`config.mk`:
```
export PLATFORM = ihp-sg13g2
export DESIGN_NAME = matrix_sched
export DESIGN_NICKNAME = d
export VERILOG_FILES = /design/src/rtl/matrix_sched.sv
export SDC_FILE = /design/constraint.sdc
export NUM_CORES = 2
export LEC_CHECK = 0
export BUFFER_PORTS_ARGS = -buffer_cell sg13g2_buf_2
export CORE_AREA = 18 18 508 511
export DETAILED_ROUTE_END_ITERATION = 8
export DIE_AREA = 0 0 526 529
export SLEW_MARGIN = 25
export SYNTH_ARGS = -nofsm -noshare
export SYNTH_HDL_FRONTEND = slang
export SYNTH_SLANG_ARGS = --single-unit
```
`constraint.sdc`:
```
create_clock -name clk_9m -period 13.2 [get_ports clk_9m]
set_clock_uncertainty 0.2 [all_clocks]
set_input_delay 2.64 -clock clk_9m [delete_from_list [all_inputs] [get_ports clk_9m]]
set_output_delay 2.64 -clock clk_9m [all_outputs]
set_load 0.05 [all_outputs]
```
`src/rtl/matrix_sched.sv`:
```
// Frame scheduler in front of matrix_core: round-robin between two requesters,
// owns LED driver configuration (post-reset, on brightness change, periodic refresh).
`timescale 1ns/1ps
module matrix_sched #(
    parameter int REFRESH_CYC = 900000,
    parameter int TIMEOUT_CYC = 65535
) (
    input  logic        clk_9m,
    input  logic        rst,
    input  logic [1:0]  req,
    input  logic [63:0] din0 [7:0],
    input  logic [63:0] din1 [7:0],
    input  logic [3:0]  intensity,
    output logic [1:0]  gnt,
    output logic        core_en,
    output logic [63:0] core_din [7:0],
    input  logic        core_send_done,
    output logic        busy,
    output logic        err
);

    localparam int RW = (REFRESH_CYC > 0) ? $clog2(REFRESH_CYC + 1) : 1;
    localparam int WW = (TIMEOUT_CYC > 0) ? $clog2(TIMEOUT_CYC + 1) : 1;

    typedef enum logic [1:0] {CFG_LOAD, SEND, WAIT, IDLE} state_t;

    state_t        state, state_nxt;
    logic          rr_ptr, rr_ptr_nxt;
    logic          cfg_pend, cfg_pend_nxt;
    logic [3:0]    last_int, last_int_nxt;
    logic [RW-1:0] refresh_cnt, refresh_cnt_nxt;
    logic [WW-1:0] wdog, wdog_nxt;
    logic [1:0]    gnt_nxt;
    logic          core_en_nxt;
    logic          err_nxt;
    logic          pick1;
    logic [63:0]   din_nxt [7:0];
    logic [63:0]   cfg_frame [7:0];

    assign busy = (state != IDLE);

    // Each row is one 16-bit register write, replicated once per cascaded chip.
    always_comb begin
        cfg_frame[0] = {4{16'h0C01}};
        cfg_frame[1] = {4{16'h0900}};
        cfg_frame[2] = {4{12'h0A0, intensity}};
        cfg_frame[3] = {4{16'h0B07}};
        cfg_frame[4] = {4{16'h0F00}};
        cfg_frame[5] = '0;
        cfg_frame[6] = '0;
        cfg_frame[7] = '0;
    end

    // rr_ptr remembers the last requester granted; the other one wins a tie.
    assign pick1 = req[1] && (!req[0] || !rr_ptr);

    always_comb begin
        state_nxt       = state;
        rr_ptr_nxt      = rr_ptr;
        cfg_pend_nxt    = cfg_pend;
        last_int_nxt    = last_int;
        refresh_cnt_nxt = refresh_cnt;
        wdog_nxt        = wdog;
        gnt_nxt         = 2'b00;
        core_en_nxt     = 1'b0;
        err_nxt         = err;
        din_nxt         = core_din;

        // A refresh expiry only raises cfg_pend, so a request seen this cycle still wins.
        if (state == IDLE && REFRESH_CYC > 0) begin
            if (refresh_cnt == RW'(REFRESH_CYC - 1)) begin
                refresh_cnt_nxt = '0;
                cfg_pend_nxt    = 1'b1;
            end else begin
                refresh_cnt_nxt = refresh_cnt + 1'b1;
            end
        end

        case (state)
            CFG_LOAD: begin
                din_nxt      = cfg_frame;
                last_int_nxt = intensity;
                cfg_pend_nxt = 1'b0;
                state_nxt    = SEND;
            end
            SEND: begin
                core_en_nxt = 1'b1;
                wdog_nxt    = '0;
                state_nxt   = WAIT;
            end
            WAIT: begin
                if (core_send_done) begin
                    refresh_cnt_nxt = '0;
                    state_nxt       = IDLE;
                end else if (wdog == WW'(TIMEOUT_CYC - 1)) begin
                    err_nxt      = 1'b1;
                    cfg_pend_nxt = 1'b1;
                    wdog_nxt     = '0;
                    state_nxt    = IDLE;
                end else begin
                    wdog_nxt = wdog + 1'b1;
                end
            end
            IDLE: begin
                if (cfg_pend || intensity != last_int) begin
                    state_nxt = CFG_LOAD;
                end else if (req != 2'b00) begin
                    if (pick1) begin
                        din_nxt = din1;
                        gnt_nxt = 2'b10;
                    end else begin
                        din_nxt = din0;
                        gnt_nxt = 2'b01;
                    end
                    rr_ptr_nxt = pick1;
                    state_nxt  = SEND;
                end
            end
            default: state_nxt = CFG_LOAD;
        endcase
    end

    always_ff @(posedge clk_9m or posedge rst) begin
        if (rst) begin
            state       <= CFG_LOAD;
            rr_ptr      <= 1'b0;
            cfg_pend    <= 1'b1;
            last_int    <= 4'h0;
            refresh_cnt <= '0;
            wdog        <= '0;
            gnt         <= 2'b00;
            core_en     <= 1'b0;
            err         <= 1'b0;
            for (int i = 0; i < 8; i++) core_din[i] <= '0;
        end else begin
            state       <= state_nxt;
            rr_ptr      <= rr_ptr_nxt;
            cfg_pend    <= cfg_pend_nxt;
            last_int    <= last_int_nxt;
            refresh_cnt <= refresh_cnt_nxt;
            wdog        <= wdog_nxt;
            gnt         <= gnt_nxt;
            core_en     <= core_en_nxt;
            err         <= err_nxt;
            core_din    <= din_nxt;
        end
    end

endmodule

```
Word-level counts from Yosys, hierarchy flattened
Index checks and enable logic that the tools add are counted.
{"block": "totals", "register_bits": 560, "wordCells": 73}
{"block": "op_classes", "n_addsub": 2, "n_eq_ne": 12, "muxes": 26, "bitwise_logic": 2, "n_reduce_logical": 14}
{"operator": "two-way mux 512 bit", "n": 3}
{"operator": "case mux 512 bit (2 select lines)", "n": 1}
{"operator": "two-way mux 20 bit", "n": 4}
{"operator": "two-way mux 16 bit", "n": 2}
{"operator": "case mux 16 bit (2 select lines)", "n": 1}
{"operator": "adder 20 x 1 -> 20 bit (second input constant)", "n": 1}
{"operator": "equality test 20 bit (second input constant)", "n": 1}
{"operator": "adder 16 x 1 -> 16 bit (second input constant)", "n": 1}
{"operator": "equality test 16 bit (second input constant)", "n": 1}
{"operator": "two-way mux 2 bit", "n": 8}
{"operator": "AND reduction 3 bit", "n": 3}
{"operator": "case mux 2 bit (4 select lines)", "n": 1}
{"operator": "!= test 2 bit (second input constant)", "n": 3}
{"operator": "nonzero test 2 bit", "n": 3}
{"operator": "two-way mux 1 bit", "n": 5}
{"operator": "equality test 2 bit (second input constant)", "n": 2}
{"operator": "!= test 4 bit", "n": 1}
{"operator": "AND reduction 2 bit", "n": 2}
{"operator": "!= test 3 x 1 -> 1 bit (second input constant)", "n": 1}
{"operator": "!= test 3 bit (second input constant)", "n": 1}
{"operator": "equality test 2 x 1 -> 1 bit (second input constant)", "n": 1}
{"operator": "zero test 1 bit", "n": 2}
{"operator": "zero test 2 bit", "n": 1}
{"operator": "logical OR 1 bit", "n": 2}
{"operator": "other kinds (4)", "n": 5}

Longest topological paths before layout
{"block": "depth", "ltp_word": 7, "mapped_depth": 11}

Least setup slack after synthesis
No wires, ideal clock.
{"block": "synth_path", "path_kind": "input-to-reg", "from": "in intensity[0]", "to": "reg core_din[0] in the netlist's numbering", "setup_time_ps": 123, "arrival_time_ps": 3734, "t_required_ps": 12877, "slack_ps": 9143, "cell_stages": 11, "path_buffers": 6, "path_cell_list": "buf_8 > xor2_1 > nor3_2 > nand4_1 > buf_4 > o21ai_1 > buf_4 > buf_16 > buf_16 > buf_16 > mux2_1"}
{"block": "synth_between", "elab_chain_len": 4}
{"item": "from (decl)", "line_no": "13", "source": "input logic [3:0] intensity,"}
{"item": "!= test 4 bit", "line_no": "105", "source": "if (cfg_pend || intensity != last_int) begin"}
{"item": "logical OR 1 bit", "line_no": "105"}
{"item": "!= test 2 bit (no line)"}
{"item": "AND reduction 3 bit (no line)"}
{"item": "to (signal assigned)", "line_no": "145", "source": "core_din <= din_nxt;"}
{"item": "to (decl)", "line_no": "16", "source": "output logic [63:0] core_din [7:0],"}
No other way between the ends.
A chain may end at the register's enable or synchronous reset.

Final worst setup path
{"block": "layout_path", "from": "in intensity[3]", "to": "reg core_din[415] in the netlist's numbering"}
Same word-level chain as after synthesis.

==> run summary <==
Tightest Pin Transition: 0.764 ns
CTS Root Cell: sg13g2_buf_16
Worst EP arrival: 5.84 ns
row cnt: 130
fraction of power consumed by combinational cells: 0.369
Post-CTS Setup Repair Bufs: 0
total CTS buffers: 88
WL per Instance: 52.5 µm
number of instances on the worst hold path: 1
vertical die dimension: 529 µm
number of antenna violations at the first check in global routing: 24
critical path data required time: 13.27 ns
layout cell share with drive strength beyond 1: 0.339
unrepaired setup endpoints after global routing: no
synthesized netlist cell count: 3043
count of nets after finishing: 5883
DPL Wire Length: 229 mm
Final Setup Violations: 0
die boundary width: 526 µm
crit path cell chain: buf_2 > xor2_1 > nor3_2 > nand4_1 > o21ai_1 > buf_1 > buf_1 > buf_1 > buf_1 > buf_1 > buf_1 > buf_1 > mux2_1
synthesis-to-layout area growth: 32.6%
count of antenna-violating nets left after detailed routing: 0
Yosys warning total: 1
first-pass GRT wire length: 329 mm
latest clock arrival within the worst-skew pair: 0.33 ns
quantity of gates resized following cts: 0
tightest slew margin relative to the limit: 0.695
routed via count divided by cell count: 6.26
class of the worst hold path: register to register
static leakage power: 11000 nW
design area: 72600 µm²
clock sink count: 560
max frequency: 173 MHz
Metal3 Routed Length: 135 mm
count of input and output buffers: 1549
path type of the worst setup path: input pin to register
Reg2Reg Launch Point: state[0]
net count after synthesis: 4076
routability congestion estimate from global placement: 0.782
Switching Power: 2.46 mW
GR Overflow Total: 0
Metal4 WL: 16.0 mm
number of distinct library cells after synthesis: 30
die footprint: 278000 µm²
clock period minus final worst setup slack: 5.77 ns
synthesized area per cell: 18.0 µm²
category of the worst setup path capture point: register
Endpoint, Worst Hold: err
ratio of total power to cell area: 103 nW/µm²
Hold Buf Count CTS: 0
well tap count: 0
r2r worst-path depth: 11
worst-path maximum fanout: 8
Tot GR Track Use: 0.114
effective utilization at floorplan: 0.227
pins over their slew limit: 0
failing checks: max-fanout violations
maximum number of pins on one net before global-route repair: 17
accumulated negative setup slack: 0 ns
cell area after placement: 68100 µm²
max-fanout violation count: 1
vias in the first global route: 31.0k
cell with the most instances on the worst path: sg13g2_buf_1
Post-route DRC: 0
launching instance or port of the critical path: intensity[3]
number of maximum-capacitance violations: 0
internal power: 4.99 mW
number of violations reported at the end of detailed-routing iteration 0: 2310
Clock power frac: 0.221
clock transition at the registers of the reported paths: 0.03 ns
largest voltage drop on the vdd net: 0.00229 V
startpoint types: input pin
setup ws final: 7.43 ns
Core ar.: 241000 µm²
critical register-to-register path endpoint: core_din[415]
H-tree level count: 4
register bit total from synthesis: 560
Bufs on Longest Clock Path: 3
worst setup slack for register-to-register paths: 9.64 ns
pre-CTS WS: 6.96 ns
detailed-route wire length: 255 mm
Hold Vio Cnt, Final: 0
biggest cell delay along the critical path: 0.41 ns
TritonCTS clock tree: built
I/O pin count: 1550
fraction of power spent switching nets: 0.330
Routed Metal2 length: 104 mm
Critical Path Slowest Stage Cell: sg13g2_nand4_1
ratio of final minimum period to clock period: 0.437
number of optimization iterations in the first detailed-route pass: 5
total standard cell area after synthesis: 54700 µm²
hold path startpoint: err
outcome: finished with violations
sequential cell area fraction in the yosys report: 0.501
PnR Total Power: 7.47 mW
register share of total power: 0.410
via count: 30.4k
## critical path: cells and delay by family
kind | cells | cell delay [ns]
XOR/XNOR | 1 | 0.13
AND/OR/NAND/NOR | 2 | 0.54
AO/OA/AOI/OAI | 1 | 0.26
buffers and inverters | 8 | 2.02
multiplexers | 1 | 0.22
## layout make-up
cell class	instances	area, µm²
sequential	560	27400
fill	15907	168000
clock buffer	98	4450
multi-input combinational	2214	23500
antenna	1	5.44
timing repair buffer	1979	17200
inverter	7	38.1
clock inverter	2	10.9
## layer usage
layer | vias up | part of all wire | track usage
Metal5 | - | 0.0047 | 0.000252
Metal1 | 14269 | - | -
Metal3 | 1200 | 0.53 | 0.215
Metal4 | 129 | 0.063 | 0.0166
Metal2 | 14833 | 0.41 | 0.223
## Yosys cell counts
| cell type | count | share of area |
|---|---|---|
| sg13g2_buf_1 | 167 | 0.022 |
| sg13g2_nand2_1 | 1004 | 0.13 |
| sg13g2_and3_1 | 6 | 0.0014 |
| sg13g2_nand3b_1 | 3 | 0.00070 |
| sg13g2_nor3_1 | 6 | 0.00099 |
| sg13g2_a22oi_1 | 2 | 0.00040 |
| sg13g2_nand2_2 | 1 | 0.00020 |
| sg13g2_buf_2 | 27 | 0.0045 |
| sg13g2_dfrbpq_1 | 560 | 0.50 |
| sg13g2_or4_1 | 1 | 0.00027 |
| sg13g2_nand4_1 | 15 | 0.0030 |
| sg13g2_buf_8 | 24 | 0.010 |
| sg13g2_or2_1 | 2 | 0.00033 |
| sg13g2_nand2b_1 | 6 | 0.00099 |
| sg13g2_nor2_1 | 45 | 0.0060 |
| sg13g2_mux2_1 | 549 | 0.18 |
| sg13g2_xnor2_1 | 15 | 0.0040 |
| sg13g2_and4_1 | 3 | 0.00080 |
| sg13g2_nor3_2 | 1 | 0.00030 |
| sg13g2_buf_4 | 8 | 0.0021 |
| sg13g2_buf_16 | 36 | 0.030 |
| sg13g2_o21ai_1 | 8 | 0.0013 |
| sg13g2_nand3_1 | 76 | 0.013 |
| sg13g2_inv_1 | 7 | 0.00070 |
| sg13g2_nor2b_1 | 6 | 0.00099 |
| sg13g2_a21oi_1 | 431 | 0.071 |
| sg13g2_and2_1 | 7 | 0.0012 |
| sg13g2_or3_1 | 1 | 0.00023 |
| sg13g2_nor4_1 | 4 | 0.00080 |
| sg13g2_xor2_1 | 22 | 0.0058 |
## cells in the final DEF, fill, tap and decap left out, drive strengths merged, types with 8 or more instances in the layout
cell | netlist | layout
xnor2 | 15 | 15
xor2 | 22 | 22
mux2 | 549 | 549
o21ai | 8 | 8
nand2 | 1005 | 1005
nand3 | 76 | 76
a21oi | 431 | 431
dfrbpq | 560 | 560
nor2 | 45 | 45
inv | 7 | 9
buf | 262 | 2077
nand4 | 15 | 15
## cells by family (layout without fill, tap and decap cells)
group,count (synthesis),count (layout),share of synthesized area
other,0,1,0
flip-flops,560,560,0.501
multiplexers,549,549,0.182
buffers and inverters,269,2086,0.0696
AND/OR/NAND/NOR,1187,1187,0.164
AO/OA/AOI/OAI,441,441,0.0732
XOR/XNOR,37,37,0.00982
## how the worst max path moves through the flow
stage	cells past startpoint	slack [ns]	to
6_report	13	7.43	core_din[415]
5_1_grt	13	7.40	core_din[415]
4_1_cts	13	7.43	core_din[415]
3_5_place_dp	13	6.96	core_din[415]
3_3_place_gp	13	7.07	core_din[397]
2_1_floorplan	1	0.75	cfg_pend
## power by group through the flow
stage / logic, mW / clock network (mW) / registers [mW]
CTS: 2.73 / 1.64 / 3.05
detailed placement: 2.73 / 0 / 3.07
global placement: 2.71 / 0 / 3.07
finish: 2.76 / 1.65 / 3.06
floorplan: 1.50 / 0 / 3.69
global route: 2.89 / 1.71 / 3.08
## through the flow
step	hold slack, ns	cells	utilization
floorplan	0.0775	3043	-
global placement	0.0761	4760	0.283
detailed placement	0.0780	4760	0.283
CTS	0.0871	4860	0.302
global route	0.0990	4861	0.302
finish	0.0822	4861	0.302
## flip-flops by register name (all words and copies together) (netlist names), 2 cells and up
signal and cells:
last_int 4, core_din 512, refresh_cnt 20, gnt 2, state 2, wdog 16
Power figures use the tool's default switching activity.
